Note: the PDK is modified. The flow below ran on ASAP7 with modified .lib files, in which the cells' delays, pin capacitances and power were randomly rescaled. The results are therefore not those of the original ASAP7. The other PDK files (.lef, .gds, wire RC) are unchanged.

$ cat src/rtl/spi_pkg.sv
// Shared definitions for the ADC SPI sampler.
//   spi_state_t  : frame sequencer states (IDLE, SETUP, HIGH, LOW, HOLD, GAP)
//   frame_cycles : number of clk cycles adc_ss is held low for one frame
package spi_pkg;

  typedef enum logic [2:0] {
    IDLE  = 3'd0,
    SETUP = 3'd1,
    HIGH  = 3'd2,
    LOW   = 3'd3,
    HOLD  = 3'd4,
    GAP   = 3'd5
  } spi_state_t;

  // One SETUP phase, NBITS high/low pairs, one HOLD phase, each CLKDIV long.
  function automatic int frame_cycles(input int clkdiv, input int nbits);
    return clkdiv * (2 * nbits + 2);
  endfunction

endpackage

$ cat src/rtl/spi_clkdiv.sv
// Bit-timing divider for the SPI sequencer.
// Produces a one-cycle tick every CLKDIV clk cycles while run is high.
// The count is held at zero while run is low and is forced back to zero
// by restart, so the first tick after (re)start lands exactly CLKDIV
// cycles later.
//   clk     : system clock
//   reset   : synchronous, active-high reset
//   run     : count enable
//   restart : synchronously clears the count
//   tick    : high for the last cycle of each CLKDIV-cycle phase
module spi_clkdiv #(
  parameter int CLKDIV = 4
) (
  input  logic clk,
  input  logic reset,
  input  logic run,
  input  logic restart,
  output logic tick
);

  localparam int CW = (CLKDIV > 1) ? $clog2(CLKDIV) : 1;
  localparam logic [CW-1:0] LAST = CW'(CLKDIV - 1);

  logic [CW-1:0] cnt;

  always_ff @(posedge clk) begin
    if (reset || restart || !run) begin
      cnt <= '0;
    end else if (cnt == LAST) begin
      cnt <= '0;
    end else begin
      cnt <= cnt + CW'(1);
    end
  end

  assign tick = run && (cnt == LAST);

endmodule

$ cat src/rtl/adc_spi_sampler.sv
// Periodic SPI master that reads one NBITS frame from an ADC every PERIOD
// clk cycles (mode 0, MSB first) and offers the result through a
// valid/ready style hold register with a sticky overrun flag.
//   clk          : system clock, rising edge
//   reset        : synchronous, active-high reset
//   enable       : allows the period counter to run and raise frame starts
//   cmd          : word shifted out on adc_mosi, latched at frame start
//   adc_ss       : slave select, active low
//   adc_sclk     : SPI clock, idle low
//   adc_mosi     : SPI data to ADC (0 while adc_ss is high)
//   adc_miso     : SPI data from ADC
//   sample       : last captured frame
//   sample_valid : sample holds unconsumed data
//   sample_ready : consumer accepts sample this cycle
//   overrun      : sticky, a sample was overwritten before being consumed
//   busy         : frame in progress (inverse of adc_ss)
module adc_spi_sampler
  import spi_pkg::*;
#(
  parameter int CLKDIV = 4,
  parameter int PERIOD = 1000,
  parameter int NBITS  = 16
) (
  input  logic             clk,
  input  logic             reset,
  input  logic             enable,
  input  logic [NBITS-1:0] cmd,
  output logic             adc_ss,
  output logic             adc_sclk,
  output logic             adc_mosi,
  input  logic             adc_miso,
  output logic [NBITS-1:0] sample,
  output logic             sample_valid,
  input  logic             sample_ready,
  output logic             overrun,
  output logic             busy
);

  localparam int PW = (PERIOD > 1) ? $clog2(PERIOD) : 1;
  localparam logic [PW-1:0] PER_LAST = PW'(PERIOD - 1);
  localparam int BW = $clog2(NBITS + 1);
  localparam logic [BW-1:0] BIT_LAST = BW'(NBITS);

  spi_state_t       state;
  logic [PW-1:0]    per_cnt;
  logic             wrap;
  logic             pending;
  logic             start_go;
  logic             div_run;
  logic             div_tick;
  logic [NBITS-1:0] tx_sh;
  logic [NBITS-1:0] rx_sh;
  logic [BW-1:0]    bit_cnt;

  // Period counter: a start request is the cycle it wraps back to zero.
  assign wrap = enable && (per_cnt == PER_LAST);

  always_ff @(posedge clk) begin
    if (reset || !enable) begin
      per_cnt <= '0;
    end else if (wrap) begin
      per_cnt <= '0;
    end else begin
      per_cnt <= per_cnt + PW'(1);
    end
  end

  // A request seen while a frame is running is remembered and taken on the
  // first IDLE cycle; any number of such requests collapse into one.
  assign start_go = (state == IDLE) && (wrap || pending);
  assign div_run  = (state != IDLE);

  spi_clkdiv #(
    .CLKDIV (CLKDIV)
  ) u_clkdiv (
    .clk     (clk),
    .reset   (reset),
    .run     (div_run),
    .restart (start_go),
    .tick    (div_tick)
  );

  // The transmit shifter's MSB is the mosi pin itself; it shifts in zeros,
  // so it is already all-zero once the last bit has gone out and the pin
  // stays low between frames.
  assign adc_mosi = tx_sh[NBITS-1];
  assign busy     = ~adc_ss;

  always_ff @(posedge clk) begin
    if (reset) begin
      state        <= IDLE;
      pending      <= 1'b0;
      adc_ss       <= 1'b1;
      adc_sclk     <= 1'b0;
      tx_sh        <= '0;
      bit_cnt      <= '0;
      sample       <= '0;
      sample_valid <= 1'b0;
      overrun      <= 1'b0;
    end else begin
      if (start_go) begin
        pending <= 1'b0;
      end else if (wrap) begin
        pending <= 1'b1;
      end

      // Consumer handshake; a load in HOLD below overrides this clear.
      if (sample_ready) begin
        sample_valid <= 1'b0;
      end

      case (state)
        IDLE: begin
          if (start_go) begin
            state   <= SETUP;
            adc_ss  <= 1'b0;
            tx_sh   <= cmd;
            bit_cnt <= '0;
          end
        end

        SETUP: begin
          if (div_tick) begin
            state    <= HIGH;
            adc_sclk <= 1'b1;
            rx_sh    <= {rx_sh[NBITS-2:0], adc_miso};
          end
        end

        HIGH: begin
          if (div_tick) begin
            state    <= LOW;
            adc_sclk <= 1'b0;
            tx_sh    <= {tx_sh[NBITS-2:0], 1'b0};
            bit_cnt  <= bit_cnt + BW'(1);
          end
        end

        LOW: begin
          if (div_tick) begin
            if (bit_cnt == BIT_LAST) begin
              state <= HOLD;
            end else begin
              state    <= HIGH;
              adc_sclk <= 1'b1;
              rx_sh    <= {rx_sh[NBITS-2:0], adc_miso};
            end
          end
        end

        HOLD: begin
          if (div_tick) begin
            state        <= GAP;
            adc_ss       <= 1'b1;
            tx_sh        <= '0;
            sample       <= rx_sh;
            sample_valid <= 1'b1;
            if (sample_valid && !sample_ready) begin
              overrun <= 1'b1;
            end
          end
        end

        GAP: begin
          if (div_tick) begin
            state <= IDLE;
          end
        end

        default: begin
          state <= IDLE;
        end
      endcase
    end
  end

endmodule
$ cat config.mk
export PLATFORM = asap7
export DESIGN_NAME = adc_spi_sampler
export DESIGN_NICKNAME = d
export VERILOG_FILES = /design/src/rtl/spi_pkg.sv /design/src/rtl/spi_clkdiv.sv /design/src/rtl/adc_spi_sampler.sv
export SDC_FILE = /design/constraint.sdc
export NUM_CORES = 1
export LEC_CHECK = 0
export BC_NLDM_LIB_FILES = /design/modified/asap7sc7p5t_AO_RVT_FF_nldm_211120.lib /design/modified/asap7sc7p5t_INVBUF_RVT_FF_nldm_220122.lib /design/modified/asap7sc7p5t_OA_RVT_FF_nldm_211120.lib /design/modified/asap7sc7p5t_SIMPLE_RVT_FF_nldm_211120.lib /design/modified/asap7sc7p5t_SEQ_RVT_FF_nldm_220123.lib
export BUFFER_PORTS_ARGS = -buffer_cell BUFx2_ASAP7_75t_R
export CAP_MARGIN = 20
export CORE_MARGIN = 1
export CORE_UTILIZATION = 40
export CORNER = BC
export DETAILED_ROUTE_END_ITERATION = 8
export GPL_TIMING_DRIVEN = 0
export MAX_ROUTING_LAYER = M5
export PLACE_DENSITY = 0.59
export SLEW_MARGIN = 30
export SYNTH_ARGS = -nofsm -noshare
export SYNTH_HDL_FRONTEND = slang
export SYNTH_SLANG_ARGS = --single-unit
$ cat constraint.sdc
# times in ps, capacitances in fF
create_clock -name clk -period 180 [get_ports clk]
set_input_delay 45 -clock clk [delete_from_list [all_inputs] [get_ports clk]]
set_output_delay 45 -clock clk [all_outputs]
set_load 5 [all_outputs]
$ cat asap7_excerpts/config.mk
# Some lines of asap7/config.mk
# The design's config.mk overrides what is set with ?=.
export DONT_USE_CELLS          = *x1p*_ASAP7* *xp*_ASAP7*
export DONT_USE_CELLS          += SDF* ICG*
export PLACE_DENSITY ?= 0.60
export MIN_ROUTING_LAYER       ?= M2
export MIN_CLK_ROUTING_LAYER   ?= M4
export MAX_ROUTING_LAYER       ?= M7
$ cat asap7_excerpts/tech.lef
# Some lines of asap7/lef/asap7_tech_1x_201209.lef
LAYER M1
  TYPE ROUTING ;
  DIRECTION VERTICAL ;
  PITCH 0.036 ;
  WIDTH 0.018 ;
END M1
LAYER M2
  TYPE ROUTING ;
  DIRECTION HORIZONTAL ;
  WIDTH 0.018 ;
  PITCH 0.045 0.036 ;
END M2
LAYER M3
  TYPE ROUTING ;
  DIRECTION VERTICAL ;
  PITCH 0.036 ;
  WIDTH 0.018 ;
END M3
LAYER M4
  TYPE ROUTING ;
  DIRECTION HORIZONTAL ;
  PITCH 0.048 ;
  WIDTH 0.024 ;
END M4
LAYER M5
  TYPE ROUTING ;
  DIRECTION VERTICAL ;
  PITCH 0.048 ;
  WIDTH 0.024 ;
END M5
LAYER M6
  TYPE ROUTING ;
  DIRECTION HORIZONTAL ;
  PITCH 0.064 ;
  WIDTH 0.032 ;
END M6
LAYER M7
  TYPE ROUTING ;
  DIRECTION VERTICAL ;
  PITCH 0.064 ;
  WIDTH 0.032 ;
  TYPE ROUTING ;
  DIRECTION VERTICAL ;
END M7
# Some lines of asap7/lef/asap7sc7p5t_28_R_1x_220121a.lef
SITE asap7sc7p5t
  CLASS CORE ;
  SIZE 0.054 BY 0.270 ;
END asap7sc7p5t
$ cat asap7_excerpts/setRC.tcl
# Some lines of asap7/setRC.tcl
# Resistance in kohm and capacitance in fF, per um of wire. Final timing uses extracted values instead.
set_layer_rc -layer M2 -resistance 4.62311E-02 -capacitance 1.84542E-01
set_layer_rc -layer M3 -resistance 3.63251E-02 -capacitance 1.53955E-01
set_layer_rc -layer M4 -resistance 2.03083E-02 -capacitance 1.89434E-01
set_layer_rc -layer M5 -resistance 1.93005E-02 -capacitance 1.71593E-01
set_layer_rc -layer M6 -resistance 1.18619E-02 -capacitance 1.76146E-01
set_layer_rc -layer M7 -resistance 1.25311E-02 -capacitance 1.47030E-01
set_wire_rc -signal -resistance 3.23151E-02 -capacitance 1.73323E-01
set_wire_rc -clock -resistance 5.13971E-02 -capacitance 1.44549E-01
$ cat asap7_excerpts/modified/cells.lib
/* Modified .lib (not the original ASAP7 values) */
/* An excerpt, not the whole library; the values are the modified ones that the flow read. Cells:
   for some kinds of gate, the type with the most instances after synthesis (run 1). It also covers
   part of the worst setup path after synthesis (run 1). Some of that path's arcs have their delay
   table, with only the index points near the path's slews and loads. Further tables are examples,
   with their first few index points only. All files have the units and conditions of the first.
   Other cells, attributes and tables are omitted. */
/* /design/modified/asap7sc7p5t_AO_RVT_FF_nldm_211120.lib (modified) */
library (asap7sc7p5t_AO_RVT_FF_nldm_211120) {
  delay_model : table_lookup;
  capacitive_load_unit (1,ff);
  leakage_power_unit : "1pW";
  time_unit : "1ps";
  voltage_unit : "1V";
  input_threshold_pct_fall : 50;
  input_threshold_pct_rise : 50;
  nom_voltage : 0.77;
  output_threshold_pct_fall : 50;
  output_threshold_pct_rise : 50;
  slew_lower_threshold_pct_fall : 10;
  slew_lower_threshold_pct_rise : 10;
  slew_upper_threshold_pct_fall : 90;
  slew_upper_threshold_pct_rise : 90;
  lu_table_template (delay_template_7x7_x1) {
    variable_1 : input_net_transition;
    variable_2 : total_output_net_capacitance;
  }
  power_lut_template (power_template_7x7_x1) {
    variable_1 : input_transition_time;
    variable_2 : total_output_net_capacitance;
  }
  cell (AOI211x1_ASAP7_75t_R) {
    area : 0.17496;
    leakage_power () {
      value : 72.6289;
    }
    pin (Y) {
      direction : output;
      function : "(!A1 * !B * !C) + (!A2 * !B * !C)";
      internal_power () {
        related_pin : "C";
        when : "(!A1 * !A2 * !B)";
        rise_power (power_template_7x7_x1) {
          index_1 ("5, 10, 20");
          index_2 ("0.72, 1.44, 2.88");
          values ( \
            "0.335052, 0.340894, 0.346157", \
            "0.327579, 0.331546, 0.33697", \
            "0.326079, 0.327834, 0.334019" \
          );
        }
      }
    }
    pin (A1) {
      direction : input;
      capacitance : 1.05314;
    }
    pin (A2) {
      direction : input;
      capacitance : 1.14655;
    }
    pin (B) {
      direction : input;
      capacitance : 1.12133;
    }
    pin (C) {
      direction : input;
      capacitance : 1.21863;
    }
  }
  cell (AOI21x1_ASAP7_75t_R) {
    area : 0.11664;
    pin (Y) {
      direction : output;
      function : "(!A1 * !B) + (!A2 * !B)";
      timing () {
        related_pin : "A2";
        timing_sense : negative_unate;
        timing_type : combinational;
        cell_rise (delay_template_7x7_x1) {
          index_1 ("5, 10, 20");
          index_2 ("0.36, 0.72");
          values ( \
            "3.77285, 4.31829", \
            "4.42636, 5.00201", \
            "5.35511, 6.03316" \
          );
        }
      }
    }
    pin (A1) {
      direction : input;
      capacitance : 1.42576;
    }
    pin (A2) {
      direction : input;
      capacitance : 1.25324;
    }
    pin (B) {
      direction : input;
      capacitance : 1.42786;
    }
  }
}
/* /design/modified/asap7sc7p5t_INVBUF_RVT_FF_nldm_220122.lib (modified) */
library (asap7sc7p5t_INVBUF_RVT_FF_nldm_211120) {
  lu_table_template (delay_template_7x7_x1) {
    variable_1 : input_net_transition;
    variable_2 : total_output_net_capacitance;
  }
  cell (BUFx2_ASAP7_75t_R) {
    area : 0.0729;
    leakage_power () {
      value : 111.333;
    }
    pin (Y) {
      direction : output;
      function : "A";
      timing () {
        related_pin : "A";
        timing_sense : positive_unate;
        timing_type : combinational;
        cell_fall (delay_template_7x7_x1) {
          index_1 ("5, 10");
          index_2 ("2.88, 5.76, 11.52");
          values ( \
            "12.9526, 16.1194, 21.8813", \
            "14.3134, 17.456, 23.2161" \
          );
        }
      }
    }
    pin (A) {
      direction : input;
      capacitance : 0.755925;
    }
  }
  cell (BUFx3_ASAP7_75t_R) {
    area : 0.08748;
    pin (Y) {
      direction : output;
      function : "A";
      timing () {
        related_pin : "A";
        timing_sense : positive_unate;
        timing_type : combinational;
        cell_fall (delay_template_7x7_x1) {
          index_1 ("20, 40, 80");
          index_2 ("5.76, 11.52, 23.04");
          values ( \
            "17.5927, 21.587, 29.1255", \
            "21.6037, 25.6766, 33.251", \
            "27.2199, 31.3883, 39.0209" \
          );
        }
      }
    }
    pin (A) {
      direction : input;
      capacitance : 0.908502;
    }
  }
  cell (INVx1_ASAP7_75t_R) {
    area : 0.04374;
    leakage_power () {
      value : 38.8133;
    }
    pin (Y) {
      direction : output;
      function : "!A";
      timing () {
        related_pin : "A";
        timing_sense : negative_unate;
        timing_type : combinational;
        cell_rise (delay_template_7x7_x1) {
          index_1 ("10, 20");
          index_2 ("1.44, 2.88, 5.76");
          values ( \
            "5.43889, 7.80468, 12.5164", \
            "7.16385, 9.96607, 14.6803" \
          );
        }
      }
    }
    pin (A) {
      direction : input;
      capacitance : 0.868319;
    }
  }
}
/* /design/modified/asap7sc7p5t_OA_RVT_FF_nldm_211120.lib (modified) */
library (asap7sc7p5t_OA_RVT_FF_nldm_211120) {
  lu_table_template (delay_template_7x7_x1) {
    variable_1 : input_net_transition;
    variable_2 : total_output_net_capacitance;
  }
  cell (OA211x2_ASAP7_75t_R) {
    area : 0.11664;
    leakage_power () {
      value : 113.166;
    }
    pin (Y) {
      direction : output;
      function : "(A1 * B * C) + (A2 * B * C)";
      timing () {
        related_pin : "A1";
        timing_sense : positive_unate;
        timing_type : combinational;
        cell_rise (delay_template_7x7_x1) {
          index_1 ("5, 10");
          index_2 ("1.44, 2.88, 5.76");
          values ( \
            "16.6487, 19.1294, 23.2265", \
            "17.8697, 20.268, 24.3849" \
          );
        }
      }
    }
    pin (A1) {
      direction : input;
      capacitance : 0.492461;
    }
    pin (A2) {
      direction : input;
      capacitance : 0.519081;
    }
    pin (B) {
      direction : input;
      capacitance : 0.397685;
    }
    pin (C) {
      direction : input;
      capacitance : 0.407008;
    }
  }
}
/* /design/modified/asap7sc7p5t_SIMPLE_RVT_FF_nldm_211120.lib (modified) */
library (asap7sc7p5t_SIMPLE_RVT_FF_nldm_250407) {
  lu_table_template (delay_template_7x7) {
    variable_1 : input_net_transition;
    variable_2 : total_output_net_capacitance;
  }
  power_lut_template (power_template_7x7) {
    variable_1 : input_transition_time;
    variable_2 : total_output_net_capacitance;
  }
  cell (AND3x1_ASAP7_75t_R) {
    area : 0.08748;
    cell_leakage_power : 57.3892;
    leakage_power () {
      value : 57.3892;
    }
    pin (Y) {
      direction : output;
      function : "(A * B * C)";
    }
    pin (A) {
      direction : input;
      capacitance : 0.783986;
    }
    pin (B) {
      direction : input;
      capacitance : 0.734936;
    }
    pin (C) {
      direction : input;
      capacitance : 0.7745;
    }
  }
  cell (AND4x1_ASAP7_75t_R) {
    area : 0.10206;
    pin (Y) {
      direction : output;
      function : "(A * B * C * D)";
      timing () {
        related_pin : "C";
        timing_sense : positive_unate;
        timing_type : combinational;
        cell_rise (delay_template_7x7) {
          index_1 ("10, 20, 40");
          index_2 ("2.88, 5.76, 11.52, 23.04");
          values ( \
            "19.9, 25.5261, 35.9332, 56.2508", \
            "20.8552, 26.4872, 36.8946, 57.21", \
            "22.4625, 28.1722, 38.6331, 58.9459" \
          );
        }
      }
    }
    pin (A) {
      direction : input;
      capacitance : 0.789108;
    }
    pin (B) {
      direction : input;
      capacitance : 0.736631;
    }
    pin (C) {
      direction : input;
      capacitance : 0.734533;
    }
    pin (D) {
      direction : input;
      capacitance : 0.756067;
    }
  }
  cell (NAND2x1_ASAP7_75t_R) {
    area : 0.08748;
    cell_leakage_power : 92.0087;
    leakage_power () {
      value : 92.0087;
    }
    pin (Y) {
      direction : output;
      function : "(!A) + (!B)";
      timing () {
        related_pin : "B";
        timing_sense : negative_unate;
        timing_type : combinational;
        cell_fall (delay_template_7x7) {
          index_1 ("20, 40");
          index_2 ("2.88, 5.76, 11.52");
          values ( \
            "7.18838, 10.3872, 16.4373", \
            "9.04306, 13.1917, 19.654" \
          );
        }
      }
      internal_power () {
        related_pin : "B";
        rise_power (power_template_7x7) {
          index_1 ("5, 10");
          index_2 ("0.72, 1.44, 2.88");
          values ( \
            "0.181294, 0.198213, 0.213694", \
            "0.165351, 0.18003, 0.197104" \
          );
        }
      }
    }
    pin (A) {
      direction : input;
      capacitance : 1.15451;
    }
    pin (B) {
      direction : input;
      capacitance : 1.15619;
    }
  }
  cell (NOR2x1_ASAP7_75t_R) {
    area : 0.08748;
    cell_leakage_power : 40.8269;
    leakage_power () {
      value : 40.8269;
    }
    pin (Y) {
      direction : output;
      function : "(!A * !B)";
      timing () {
        related_pin : "A";
        timing_sense : negative_unate;
        timing_type : combinational;
        cell_rise (delay_template_7x7) {
          index_1 ("5, 10, 20");
          index_2 ("0.72, 1.44");
          values ( \
            "6.45256, 8.24906", \
            "7.61158, 9.46542", \
            "9.10477, 11.3151" \
          );
        }
      }
    }
    pin (A) {
      direction : input;
      capacitance : 1.28554;
    }
    pin (B) {
      direction : input;
      capacitance : 1.30294;
    }
  }
  cell (OR3x1_ASAP7_75t_R) {
    area : 0.08748;
    cell_leakage_power : 57.5173;
    leakage_power () {
      value : 57.5173;
    }
    pin (Y) {
      direction : output;
      function : "(A) + (B) + (C)";
      timing () {
        related_pin : "A";
        timing_sense : positive_unate;
        timing_type : combinational;
        cell_rise (delay_template_7x7) {
          index_1 ("5, 10, 20");
          index_2 ("0.72, 1.44, 2.88");
          values ( \
            "7.68886, 9.2909, 12.2937", \
            "8.77199, 10.3761, 13.3846", \
            "10.2515, 11.8786, 14.9284" \
          );
        }
      }
    }
    pin (A) {
      direction : input;
      capacitance : 0.732138;
    }
    pin (B) {
      direction : input;
      capacitance : 0.686769;
    }
    pin (C) {
      direction : input;
      capacitance : 0.72382;
    }
  }
  cell (XOR2x2_ASAP7_75t_R) {
    area : 0.16038;
    cell_leakage_power : 214.499;
    leakage_power () {
      value : 214.499;
    }
    pin (Y) {
      direction : output;
      function : "(A * !B) + (!A * B)";
      timing () {
        related_pin : "A";
        timing_sense : non_unate;
        timing_type : combinational;
        cell_rise (delay_template_7x7) {
          index_1 ("5, 10");
          index_2 ("1.44, 2.88");
          values ( \
            "14.7867, 16.4416", \
            "15.7259, 17.3835" \
          );
        }
      }
    }
    pin (A) {
      direction : input;
      capacitance : 0.906202;
    }
    pin (B) {
      direction : input;
      capacitance : 0.984383;
    }
  }
}
/* /design/modified/asap7sc7p5t_SEQ_RVT_FF_nldm_220123.lib (modified) */
library (asap7sc7p5t_SEQ_RVT_FF_nldm_220123) {
  lu_table_template (delay_template_7x7) {
    variable_1 : input_net_transition;
    variable_2 : total_output_net_capacitance;
  }
  power_lut_template (passive_power_template_7x1) {
    variable_1 : input_transition_time;
  }
  cell (DFFHQNx1_ASAP7_75t_R) {
    area : 0.2916;
    leakage_power () {
      value : 161.247;
    }
    pin (QN) {
      direction : output;
      function : "IQN";
      timing () {
        related_pin : "CLK";
        timing_sense : non_unate;
        timing_type : rising_edge;
        cell_rise (delay_template_7x7) {
          index_1 ("5, 10, 20");
          index_2 ("0.72, 1.44, 2.88");
          values ( \
            "18.5652, 20.3974, 23.3931", \
            "19.4303, 21.2406, 24.2397", \
            "20.8404, 22.6738, 25.6689" \
          );
        }
      }
    }
    pin (CLK) {
      direction : input;
      capacitance : 0.495909;
      internal_power () {
        when : "(!D * !QN)";
        fall_power (passive_power_template_7x1) {
          index_1 ("5, 10");
          values ( \
            "0.854027, 0.847134" \
          );
        }
      }
    }
    pin (D) {
      direction : input;
      capacitance : 0.590282;
    }
    ff (IQN,IQNN) {
      clocked_on : "CLK";
      next_state : "!D";
    }
  }
}
Results with the modified .lib:
* Word level (Yosys, flattened, before mapping) *
Index checks and enable logic that the tools add are counted.

word-level totals
  bits in registers = 73
  latch bits = 0
  bits of input ports = 21
  memory bits (read-only) = 0
  output and inout port bits = 22
  bits in writable memories = 0
  word-level logic and storage cells = 90
  memories kept = 0

cells by class
  multiplexer cells = 29
  $add $sub $neg = 3
  equal/unequal tests = 15
  bitwise operators = 2
  div/mod/pow operators = 0
  order comparisons = 0
  reduce and logical (&&, ||, !) cells = 29
  shift-type cells = 0
  multiply operators = 0

operators with widths
  kind                                                 number
  two-way mux 16 bit                                   6
  one-hot mux 16 bit (3 select lines)                  1
  one-hot mux 16 bit (2 select lines)                  1
  two-way mux 3 bit                                    7
  one-hot mux 3 bit (6 select lines)                   1
  inequality test 2 bit, second input constant         6
  adder 10 x 1 -> 10 bit, second input constant        1
  equality test 10 bit, second input constant          1
  two-way mux 5 bit                                    2
  one-hot mux 5 bit (2 select lines)                   1
  AND reduction 5 bit                                  2
  AND reduction 3 bit                                  3
  nonzero test 3 bit                                   3
  two-way mux 1 bit                                    8
  equality test 3 x 2 -> 1 bit, second input constant  2
  equality test 3 bit, second input constant           2
  AND reduction 6 bit                                  1
  nonzero test 2 bit                                   3
  OR reduction 2 bit                                   3
  adder 5 x 1 -> 5 bit, second input constant          1
  equality test 5 bit, second input constant           1
  logical AND 1 bit                                    4
  logical OR 1 bit                                     4
  AND reduction 4 bit                                  1
  other kinds (10)                                     13

* Depth between registers and ports, before layout *
Gate-level depths: netlist (run 1).

  word-level depth = 7
  mapped depth = 7
  depth with buffers taken out = 5

* Hierarchy *
Synthesis (run 1) repeated with hierarchy kept, for this count alone.

second synthesis, totals
  cells, all modules = 358
  area total of the unflattened synthesis = 47.137 µm²

by module, submodules not included
  module           seq. area each (µm²)  instances  cells an instance  area each (µm²)
  adc_spi_sampler  20.704                1          349                45.927
  spi_clkdiv       0.583                 1          9                  1.210

* Worst setup path after synthesis (run 1) *
No wires, ideal clock.

  kind = in2reg
  start point = input reset
  end point = register rx_sh[10]
  setup time = 8.3 ps
  arrival time = 142.4 ps
  stages = 6
  slack = 29.3 ps
  buffers on the path = 2
  path through = BUFx2 > INVx1 > AND4x1 > NAND2x1 > BUFx3 > AOI21x1

between the ends
  longest elaborated chain between the ends = 2

ends and longest elaborated chain
  what                           line                    source
  start, declared                adc_spi_sampler.sv:25   input logic reset,
  NOT 1 bit (no line)            -
  AND reduction 5 bit (no line)  -
  end signal, assigned           adc_spi_sampler.sv:126  rx_sh <= {rx_sh[NBITS-2:0], adc_miso};
  end signal, assigned           adc_spi_sampler.sv:146  rx_sh <= {rx_sh[NBITS-2:0], adc_miso};
  end, declared                  adc_spi_sampler.sv:52   logic [NBITS-1:0] rx_sh;

No other way between the ends.
A chain may end at the register's enable or synchronous reset.

* Worst setup path after layout (run 1) *
  start point = register per_cnt[0]
  end point = register tx_sh[0]

between the ends
  longest elaborated chain between the ends = 6

ends and longest elaborated chain
  what                                      line                    source
  start, declared                           adc_spi_sampler.sv:45   logic [PW-1:0] per_cnt;
  start signal, assigned                    adc_spi_sampler.sv:64   per_cnt <= per_cnt + PW'(1);
  equality test 10 bit                      adc_spi_sampler.sv:56   assign wrap = enable && (per_cnt == PER_LAST);
  logical AND 1 bit                         adc_spi_sampler.sv:56
  logical OR 1 bit                          adc_spi_sampler.sv:70   assign start_go = (state == IDLE) && (wrap || pending);
  logical AND 1 bit                         adc_spi_sampler.sv:70
  inequality test 2 x 1 -> 1 bit (no line)  -
  AND reduction 4 bit (no line)             -
  end signal, assigned                      adc_spi_sampler.sv:117  tx_sh <= cmd;
  end signal, assigned                      adc_spi_sampler.sv:134  tx_sh <= {tx_sh[NBITS-2:0], 1'b0};
  end, declared                             adc_spi_sampler.sv:51   logic [NBITS-1:0] tx_sh;

No other way between the ends.

* Use of the excerpt's cells after synthesis (run 1) *
instances and area
  cell type                      number  area (µm²)
  DFFHQNx1                       73      21.287
  INVx1                          47      2.056
  NAND2x1                        33      2.887
  AND3x1                         27      2.362
  OA211x2                        23      2.683
  AND4x1                         19      1.939
  AOI211x1                       17      2.974
  AOI21x1                        17      1.983
  BUFx2                          14      1.021
  OR3x1                          10      0.875
  NOR2x1                         8       0.700
  BUFx3                          7       0.612
  XOR2x2                         4       0.642
  types not in the excerpt (20)  65      7.800
  all cells                      364     49.820

* Slew, load and delay along the worst setup path after synthesis (run 1) *
No wires, ideal clock.

start of the path
  kind = in2reg
  arrival at the input port = 45.0 ps

arcs
  cell type  timing arc  edges         input slew (ps)  load (fF)  arc delay (ps)  output arrival (ps)
  BUFx2      A to Y      fall to fall  0.0              6.43       15.5            60.5
  INVx1      A to Y      fall to rise  15.7             4.78       12.1            72.6
  AND4x1     C to Y      rise to rise  19.2             5.78       26.5            99.0
  NAND2x1    B to Y      rise to fall  26.6             8.92       14.7            113.8
  BUFx3      A to Y      fall to fall  23.2             12.53      22.9            136.7
  AOI21x1    A2 to Y     fall to rise  19.8             0.59       5.8             142.4

end of the path
  arrival time = 142.4 ps
  required time = 171.7 ps
  slack = 29.3 ps

Results with the modified .lib:
==> impl_metrics.csv, run 1 <==
group,metric,value,unit
sta,rsz0062_at_grt,"no",
die,die_w,13.2,um
synthesis,avgSynthCellArea,0.137,um^2
critical_path,worst_ep_required_time,216,ps
synthesis,netlist-cell-type-count,33,
synthesis,yosysWarningCount,1,
place,portBuffers,41,
critical_path,critPathCaptureType,"flop",
drt,wire_per_inst,1.78,um
clock_network,postCtsHoldBufs,0,
sta,clock_skew,2.63,ps
clock_network,cts_made_buffers,9,
drt,drtIter0Drc,67,
clock_network,cts_tree,"built",
place,dpl_cell_area,55.2,um^2
sta,maxSlewViolCount,0,
finish,area_growth,14.4,%
grt,grt_pass1_vias,3255,
critical_path,critPathArrivalTime,177,ps
die,num_rows,41,
critical_path,critPathLaunch,"per_cnt[0]$_SDFF_PP0_",
sta,finalCritPeriodShare,78.3,%
power_and_ir_drop,p_leak,40.9,nW
min_path,holdCritPathClass,"primary input to flop",
clock_network,root_buffer,"BUFx4",
drt,ant_nets,0,
critical_path,critPathMaxFanout,10,
grt,grt_max_degree,12,
clock_network,cts.htree.levels,3,
synthesis,ys_seq_elements,73,
drt,vias_per_cell,6.60,
die,die_area,173,um^2
clock_network,cts_post_setup_buffers_inserted,0,
min_path,min_from,"enable",
sta,period_minus_slack,141,ps
power_and_ir_drop,power,0.00198,W
power_and_ir_drop,vdd_ir_drop_max,18.5,mV
clock_network,cts_resized,0,
finish,fin_util,46.3,%
clock_network,cts_max_path_buffers,2,
sta,worst_pin_slew,49.3,ps
critical_path,rr_startpoint,"per_cnt[0]$_SDFF_PP0_",
critical_path,start_kind,"flop",
critical_path,worst-setup-path-type,"flop to flop",
finish,multi_input_area,24.3,um^2
power_and_ir_drop,power_density,34700,nW/um^2
drt,wirelength_m2,386,um
grt,grt_pass1_wl,1.49,mm
sta,tns,0,ps
drt,dr_wl_m3,416,um
grt,overflow,0,
finish,stdcell_area,57.0,um^2
finish,insertedDiodeCount,0,
drt,vias,3318,
place,detailed_place_hpwl,631,um
sta,final_hold_viol_count,0,
drt,drc,0,
clock_network,cts.sinks,73,
sta,setup_viol,0,
finish,drive_above_1_share,33.3,%
drt,first_pass_iters,4,
sta,fmaxAchievable,7090,MHz
synthesis,syn-num-nets,385,
die,pin_count,43,
finish,nFillCells,630,
synthesis,synth_area,49.8,um^2
sta,slew_headroom,84.6,%
drt,wl,893,um
die,initial_core_util,40.5,%
clock_network,insertion_delay,40,ps
grt,track_usage,8.62,%
drt,wl_m4,49,um
finish,regArea,21.3,um^2
sta,fin_ws,39.0,ps
run,max-cap-violations,0,
clock_network,clkTransAtPathRegs,14,ps
finish,nets,437,
place,place_ws,13.8,ps
status,status,"completed",
die,design.core.area,123,um^2
die,chipHeight,13.2,um
synthesis,ys_seq_area_share,42.7,%
synthesis,synthesis.instances,364,
place,gp_congestion,0.541,
-- report_power, final --
group	internal, W	leakage, nW	total, W	switching [W]
logic	0.000252	26.9	0.000613	0.000361
clock network	0.000232	1.85	0.000441	0.000209
registers	0.000869	12.1	0.000922	0.0000538
total	0.00135	40.9	0.00198	0.000623
-- through the flow --
step	hold WS (ps)	cells
CTS	15.3	503
global route	13.9	503
floorplan	19.3	364
finish	16.6	503
detailed placement	20.3	487
global placement	19.7	487
-- layout by cell type (no fill, tap or decap), types with 2 or more instances in the layout --
cell | netlist | final
BUFx3 | 7 | 7
OA21x2 | 12 | 12
BUFx4 | 0 | 9
NOR2x1 | 8 | 8
AO21x1 | 5 | 5
AND4x1 | 19 | 19
OA211x2 | 23 | 23
NAND2x1 | 33 | 33
AOI21x1 | 17 | 17
AOI22x1 | 15 | 15
OR2x2 | 4 | 4
OR3x1 | 10 | 10
OAI21x1 | 2 | 2
BUFx5 | 1 | 6
AND2x2 | 8 | 8
AND3x1 | 27 | 27
BUFx6f | 3 | 3
DFFHQNx1 | 73 | 73
INVx1 | 47 | 47
BUFx2 | 14 | 56
OR4x1 | 4 | 4
AOI211x1 | 17 | 17
XOR2x2 | 4 | 4
-- critical path, cell delays in order (launching register included) --
cell	delay [ps]
DFFHQNx1	27
OR3x1	22
OR4x1	25
OAI21x1	21
BUFx6f	18
AND4x1	15
AO21x2	6
-- cells by family (layout without fill, tap and decap cells) --
kind of cell           Yosys count  in the layout  synth area share, %
AO/OA/AOI/OAI                   94             94                 24.6
XOR/XNOR                         4              4                 1.29
buffers and inverters           72            129                 8.52
flip-flops                      73             73                 42.7
AND/OR/NAND/NOR                121            121                 22.9
-- routing by layer --
layer,track usage [%],share of wire (%)
M7,-,0
M6,-,0
M5,3.34,4.5
M4,1.95,5.5
M3,12.2,47
M2,15.1,43
-- synth_stat cells --
library cell | n | share of area [%]
AND4x2 | 1 | 0.23
NAND2x1 | 33 | 5.8
BUFx5 | 1 | 0.23
NOR2x2 | 1 | 0.29
AND3x1 | 27 | 4.7
BUFx6f | 3 | 0.88
NAND3x2 | 1 | 0.59
OR4x1 | 4 | 0.82
AOI22x1 | 15 | 4.4
OR4x2 | 1 | 0.23
BUFx2 | 14 | 2.0
AND5x1 | 1 | 0.23
NOR2x1 | 8 | 1.4
AOI211x1 | 17 | 6.0
OA211x2 | 23 | 5.4
AO31x2 | 1 | 0.47
AO21x1 | 5 | 0.88
OAI21x1 | 2 | 0.47
NAND3x1 | 1 | 0.32
AOI221x1 | 1 | 0.41
OA21x2 | 12 | 2.5
AND4x1 | 19 | 3.9
OR3x1 | 10 | 1.8
BUFx3 | 7 | 1.2
OR3x2 | 1 | 0.20
INVx1 | 47 | 4.1
AO21x2 | 1 | 0.20
AOI21x1 | 17 | 4.0
OR5x1 | 1 | 0.23
DFFHQNx1 | 73 | 43
XOR2x2 | 4 | 1.3
OR2x2 | 4 | 0.70
AND2x2 | 8 | 1.4
-- path summary, 6_finish.rpt --
kind	endpoint	slack [ps]	cells after the start
worst min-delay path	per_cnt[2]$_SDFF_PP0_	17	2
worst max-delay path	tx_sh[0]$_SDFFE_PP0P_	39	6
worst min register to register	overrun$_SDFFE_PP0P_	20	1
worst max register to register	tx_sh[0]$_SDFFE_PP0P_	39	6
-- final cells by class --
type	instances	area share [%]
buffer	25	3.84
clock buffer	16	3.17
inverter	47	3.61
multi-input combinational	219	42.6
sequential	73	37.3
tap	82	4.19
timing repair buffer	41	5.24
-- flip-flops by register name, summed over array words and instances, names as in the netlist --
register / count
rx_sh: 16
sample: 16
tx_sh: 16
per_cnt: 10
bit_cnt: 5
state: 3
u_clkdiv.cnt: 2
adc_sclk: 1
adc_ss: 1
overrun: 1
pending: 1
sample_valid: 1
Power figures use the tool's default switching activity.
==> run 2: changes to the inputs <==
--- a/config.mk
+++ b/config.mk
@@ -5,6 +5,7 @@
 export SDC_FILE = /design/constraint.sdc
 export NUM_CORES = 1
 export LEC_CHECK = 0
+export ABC_AREA = 1
 export BC_NLDM_LIB_FILES = /design/modified/asap7sc7p5t_AO_RVT_FF_nldm_211120.lib /design/modified/asap7sc7p5t_INVBUF_RVT_FF_nldm_220122.lib /design/modified/asap7sc7p5t_OA_RVT_FF_nldm_211120.lib /design/modified/asap7sc7p5t_SIMPLE_RVT_FF_nldm_211120.lib /design/modified/asap7sc7p5t_SEQ_RVT_FF_nldm_220123.lib
 export BUFFER_PORTS_ARGS = -buffer_cell BUFx2_ASAP7_75t_R
 export CAP_MARGIN = 20
==> constraint.sdc (replaced) <==
# times in ps, capacitances in fF
create_clock -name clk -period 130 [get_ports clk]
set_input_delay 32.5 -clock clk [delete_from_list [all_inputs] [get_ports clk]]
set_output_delay 32.5 -clock clk [all_outputs]
set_load 5 [all_outputs]
Results with the modified .lib:
==> impl_metrics.csv, run 2 <==
group,metric,value,unit
grt,grtUsagem2,14.4,%
sta,period_minus_slack,124,ps
die,design.core.area,130,um^2
die,chipHeight,13.6,um
die,num_rows,42,
min_path,hold_end,"rx_sh[0]$_DFFE_PP_",
synthesis,post-synth-top-area-fraction,39.8,%
drt,drc,0,
critical_path,rr_startpoint,"state[0]$_SDFFE_PP0P_",
critical_path,rr_endpoint,"tx_sh[11]$_SDFFE_PP0P_",
synthesis,ys_top_cells_by_area,"DFFHQNx1 40%, NAND2x1 9.5%, NAND3x1 7.8%, INVx1 7.8%, OA21x2 6.3%",
grt,overflow,0,
clock_network,cts_resized,0,
critical_path,critPathCaptureType,"flop",
synthesis,ys_seq_elements,73,
critical_path,reg2regPathDepth,9,
clock_network,cts_max_path_buffers,2,
synthesis,yosys.area.top_type,"DFFHQNx1",
drt,first_pass_iters,3,
critical_path,critPathArrivalTime,158,ps
critical_path,critPathMaxFanout,10,
sta,worst_pin_slew,49.0,ps
synthesis,synthesis.instances,433,
min_path,hold_depth,3,
drt,wl,856,um
finish,area_growth,13.9,%
sta,slew_headroom,84.7,%
grt,grt_pass1_wl,1.45,mm
drt,wirelength_m2,401,um
place,gp_congestion,0.560,
drt,drtIter0Drc,132,
grt,grt.busiest_layer,"M2",
grt,grt_pass1_vias,3265,
clock_network,cts.htree.levels,3,
place,portBuffers,41,
finish,drive_above_1_share,26.5,%
finish,insertedDiodeCount,0,
die,initial_core_util,41.0,%
finish,layout_commonest_cell,"INVx1",
place,detailed_place_hpwl,623,um
power_and_ir_drop,vdd_ir_drop_max,9.45,mV
die,die_area,184,um^2
drt,vias,3341,
critical_path,worst-setup-path-type,"flop to flop",
sta,clock_skew,2.59,ps
status,status,"completed",
grt,grt_max_degree,13,
grt,grt_use_m3,11.0,%
clock_network,cts_made_buffers,9,
synthesis,avgSynthCellArea,0.124,um^2
sta,finalCritPeriodShare,95.1,%
finish,stdcell_area,61.0,um^2
synthesis,yosysWarningCount,1,
critical_path,critPathMaxStageDelay,28,ps
synthesis,synth_ff_type,"DFFHQNx1",
clock_network,cts.sinks,73,
finish,nets,507,
sta,tns,0,ps
die,die_w,13.6,um
clock_network,postCtsHoldBufs,1,
drt,wl_m4,38,um
sta,maxSlewViolCount,0,
clock_network,cts_post_setup_buffers_inserted,0,
drt,wire_per_inst,1.49,um
power_and_ir_drop,power_density,30800,nW/um^2
finish,final_cell_mix,"95 x INVx1, 73 x DFFHQNx1, 58 x NAND2x1, 52 x BUFx2, 33 x OA21x2",
critical_path,crit_chain,"NAND2x1 -> INVx2 -> NAND2x1 -> INVx1 -> AOI21x1 -> BUFx4f -> BUFx6f -> NAND3x1 -> AOI21x1",
power_and_ir_drop,p_leak,46.2,nW
synthesis,syn-num-nets,454,
finish,nFillCells,716,
clock_network,insertion_delay,40,ps
synthesis,synth_most_common_cell,"INVx1",
critical_path,crit_family,"buffers and inverters",
clock_network,cts_tree,"built",
finish,largestRegisters,"rx_sh: 16 flops, sample: 16 flops, tx_sh: 16 flops",
critical_path,cp_num_cells,9,
min_path,min_from,"adc_miso",
place,dpl_cell_area,59.0,um^2
synthesis,async_flop_share,0,%
clock_network,clkTransAtPathRegs,14,ps
critical_path,reg2reg_setup_slack,6,ps
synthesis,ys_top_cells_by_count,"95 x INVx1, 73 x DFFHQNx1, 58 x NAND2x1",
critical_path,worst_ep_required_time,165,ps
critical_path,start_kind,"flop",
synthesis,ys_seq_area_share,39.8,%
critical_path,cpMaxStageDelayCell,"DFFHQNx1",
sta,rsz0062_at_grt,"no",
clock_network,root_buffer,"BUFx4",
run,max-cap-violations,0,
drt,dr_wl_m3,376,um
die,pin_count,43,
sta,setup_viol,0,
min_path,holdCritPathClass,"primary input to flop",
drt,ant_nets,0,
synthesis,netlist-cell-type-count,29,
synthesis,synth_area,53.5,um^2
drt,vias_per_cell,5.81,
sta,fmaxAchievable,8090,MHz
sta,final_hold_viol_count,0,
grt,grt_use_m4,1.89,%
grt,track_usage,7.99,%
critical_path,critPathBufInv,4,
## run 2: cell count changes in the layout (fill, tap and decap cells not counted), moves of 10 or more
cell,previous run,this run
INVx1,47,95
NAND2x1,33,58
NAND3x1,1,26
OA211x2,23,1
OA21x2,12,33
AND4x1,19,2
AO21x1,5,21
AOI211x1,17,1
AO22x1,0,15
AOI22x1,15,2
AOI21x1,17,27
## run 2: power by group
| group | total, W | internal [W] | leakage, nW | switching [W] |
|---|---|---|---|---|
| Sequential | 0.00103 | 0.00102 | 12.8 | 0.00000958 |
| Combinational | 0.000206 | 0.0000726 | 31.4 | 0.000133 |
| Clock | 0.000638 | 0.000329 | 1.96 | 0.000309 |
| Total | 0.00188 | 0.00143 | 46.2 | 0.000452 |
## run 2: through the flow
stage                     hold slack (ps)  utilization, %  cells  worst slack [ps]  power, W
after global routing                 6.11            46.7    575              1.39   0.00193
after floorplan                      19.3               -    433              9.17   0.00125
after global placement               19.8            45.2    558             -3.84   0.00127
final                                9.07            46.7    575              6.41   0.00188
after CTS                            7.30            46.7    575              7.07   0.00189
after detailed placement             20.2            45.2    558             -4.06   0.00128
## run 2: logic make-up after synthesis
family / after synthesis / share of synthesized area (%)
buf+inv: 121 / 12.1
compound gates: 105 / 21.6
xor+xnor: 2 / 0.599
simple gates: 132 / 25.9
flops: 73 / 39.8
## run 2: layer usage
metal  vias to the layer above  part of all wire (%)
M1                        1473                     -
M2                        1750                    47
M3                          81                    44
M4                          37                   4.4
M5                           0                   4.6
M6                           0                     0
M7                           -                     0
## run 2: worst max path at each step
| stage | startpoint | to | slack [ps] |
|---|---|---|---|
| final | state[0]$_SDFFE_PP0P_ | tx_sh[11]$_SDFFE_PP0P_ | 6 |
| after global routing | state[0]$_SDFFE_PP0P_ | tx_sh[11]$_SDFFE_PP0P_ | 1 |
| after CTS | state[2]$_SDFFE_PP0P_ | sample[14]$_SDFFE_PP0P_ | 7 |
| after detailed placement | enable | tx_sh[8]$_SDFFE_PP0P_ | -4 |
| after global placement | enable | tx_sh[15]$_SDFFE_PP0P_ | -4 |
| after floorplan | reset | rx_sh[6]$_DFFE_PP_ | 9 |
## run 2: cell type report
class / instances / area, um^2 / area share, %
plain buffers: 19 / 1.92 / 3.16
well taps: 84 / 2.45 / 4.02
clock buffers: 15 / 1.85 / 3.04
clock inverters: 1 / 0.0729 / 0.120
repair buffers: 42 / 3.06 / 5.02
flip-flops and latches: 73 / 21.3 / 34.9
inverters: 102 / 4.58 / 7.51
multi-input cells: 239 / 25.7 / 42.2
## run 2: tightest hold or removal path, stage by stage
cell    delay [ps]
BUFx2            9
AND3x1           7
AO21x1           7
==> run 3: changes to the inputs <==
--- a/config.mk
+++ b/config.mk
@@ -7,15 +7,16 @@
 export LEC_CHECK = 0
 export ABC_AREA = 1
 export BC_NLDM_LIB_FILES = /design/modified/asap7sc7p5t_AO_RVT_FF_nldm_211120.lib /design/modified/asap7sc7p5t_INVBUF_RVT_FF_nldm_220122.lib /design/modified/asap7sc7p5t_OA_RVT_FF_nldm_211120.lib /design/modified/asap7sc7p5t_SIMPLE_RVT_FF_nldm_211120.lib /design/modified/asap7sc7p5t_SEQ_RVT_FF_nldm_220123.lib
-export BUFFER_PORTS_ARGS = -buffer_cell BUFx2_ASAP7_75t_R
 export CAP_MARGIN = 20
 export CORE_MARGIN = 1
 export CORE_UTILIZATION = 40
 export CORNER = BC
+export CTS_CLUSTER_DIAMETER = 15
 export DETAILED_ROUTE_END_ITERATION = 8
+export DONT_BUFFER_PORTS = 1
 export GPL_TIMING_DRIVEN = 0
 export MAX_ROUTING_LAYER = M5
-export PLACE_DENSITY = 0.59
+export PLACE_DENSITY = 0.56
 export SLEW_MARGIN = 30
 export SYNTH_ARGS = -nofsm -noshare
 export SYNTH_HDL_FRONTEND = slang
Results with the modified .lib:
==> impl_metrics.csv, run 3 (synthesis results as in run 2) <==
group,metric,value,unit
sta,period_minus_slack,124,ps
grt,grt_max_degree,13,
clock_network,cts_made_buffers,9,
clock_network,cts_post_setup_buffers_inserted,0,
clock_network,cts.sinks,73,
drt,wl,858,um
critical_path,worst-setup-path-type,"flop to flop",
clock_network,cts_max_path_buffers,2,
sta,fin_ws,5.71,ps
critical_path,start_kind,"flop",
clock_network,clkTransAtPathRegs,15,ps
finish,area_growth,8.06,%
clock_network,cts_tree,"built",
power_and_ir_drop,power,0.00178,W
sta,final_hold_viol_count,0,
drt,vias,3265,
clock_network,insertion_delay,41,ps
drt,first_pass_iters,3,
drt,wire_per_inst,1.60,um
sta,finalCritPeriodShare,95.6,%
run,max-cap-violations,0,
die,initial_core_util,41.0,%
drt,vias_per_cell,6.08,
finish,layout_commonest_cell,"INVx1",
sta,setup_viol,0,
die,design.core.area,130,um^2
min_path,holdCritPathClass,"primary input to flop",
sta,slew_headroom,85.3,%
place,place_ws,1.11,ps
sta,maxSlewViolCount,0,
die,die_area,184,um^2
place,detailed_place_hpwl,623,um
die,die_w,13.6,um
power_and_ir_drop,p_leak,42.8,nW
drt,drtIter0Drc,90,
grt,track_usage,8.07,%
place,portBuffers,0,
sta,fmaxAchievable,8050,MHz
critical_path,cpMaxStageDelayCell,"DFFHQNx1",
sta,rsz0062_at_grt,"no",
die,chipHeight,13.6,um
die,num_rows,42,
place,gp_congestion,0.549,
die,pin_count,43,
finish,drive_above_1_share,20.3,%
grt,grt_pass1_vias,3218,
drt,drc,0,
critical_path,critPathMaxFanout,10,
clock_network,root_buffer,"BUFx4",
critical_path,critPathCaptureType,"flop",
critical_path,crit_chain,"NAND2x1 -> INVx2 -> NAND2x2 -> INVx2 -> AO21x1 -> BUFx6f -> NAND3x2 -> BUFx6f -> NAND2x1 -> AOI21x1",
finish,nets,469,
grt,grt_pass1_wl,1.44,mm
finish,insertedDiodeCount,0,
clock_network,postCtsHoldBufs,4,
clock_network,cts.htree.levels,3,
finish,final_cell_mix,"95 x INVx1, 73 x DFFHQNx1, 58 x NAND2x1, 33 x OA21x2, 27 x AOI21x1",
grt,overflow,0,
sta,clock_skew,2.61,ps
clock_network,cts_resized,0,
power_and_ir_drop,power_density,30800,nW/um^2
finish,largestRegisters,"rx_sh: 16 flops, sample: 16 flops, tx_sh: 16 flops",
drt,ant_nets,0,
critical_path,critPathArrivalTime,159,ps
critical_path,critPathMaxStageDelay,28,ps
critical_path,worst_ep_required_time,165,ps
sta,worst_pin_slew,47.1,ps
sta,tns,0,ps
status,status,"completed",
power_and_ir_drop,vdd_ir_drop_max,8.80,mV
[run 3: cell types whose count changed in the layout (fill, tap and decap cells not counted), sizes merged]
cell and delta:
BUF -40, INV +2
[run 3: worst max-delay path, delay by kind of cell (launching register included)]
family,cells,cell delay (ps)
simple gates,4,32
compound gates,2,14
buf+inv,4,39
flops,1,28
[run 3: power breakdown]
group	internal (W)	leakage [nW]	switching (W)	total, W
combinational	0.0000644	28.5	0.000130	0.000195
clock	0.000243	1.50	0.000310	0.000554
sequential	0.00102	12.8	0.00000973	0.00103
total	0.00133	42.8	0.000451	0.00178
[run 3: stage by stage]
| step | area [um^2] | hold slack [ps] | utilization, % | cells |
|---|---|---|---|---|
| after CTS | 57.8 | 1.21 | 44.3 | 537 |
| after global placement | 56.0 | 19.8 | 42.9 | 517 |
| after floorplan | 53.5 | 19.3 | - | 433 |
| after detailed placement | 56.0 | 20.0 | 42.9 | 517 |
| after global routing | 57.8 | 0.234 | 44.3 | 537 |
| final | 57.8 | 2.76 | 44.3 | 537 |
[run 3: worst paths after layout]
kind                                       startpoint                      to  slack [ps]  cells past startpoint
worst max-delay path            state[2]$_SDFFE_PP0P_  tx_sh[14]$_SDFFE_PP0P_           6                     10
worst min-delay path                           cmd[1]   tx_sh[1]$_SDFFE_PP0P_           3                      3
worst max register to register  state[2]$_SDFFE_PP0P_  tx_sh[14]$_SDFFE_PP0P_           6                     10
worst min register to register   overrun$_SDFFE_PP0P_    overrun$_SDFFE_PP0P_          20                      1
[run 3: area by class of cell]
type                            count  area, um^2
Multi-Input combinational cell    239        25.7
Timing Repair Buffer                4       0.292
Sequential cell                    73        21.3
Tap cell                           84        2.45
Clock buffer                       13        1.34
Clock inverter                      3       0.233
Inverter                          102        4.58
Buffer                             19        1.92
Fill cell                         696        72.6
[run 3: layer usage]
metal	global-route usage (%)	wire, um	vias up
M7	-	0	-
M6	-	0	0
M5	3.35	50	0
M4	2.15	55	38
M3	11.1	383	108
M2	14.1	369	1722
M1	-	-	1397
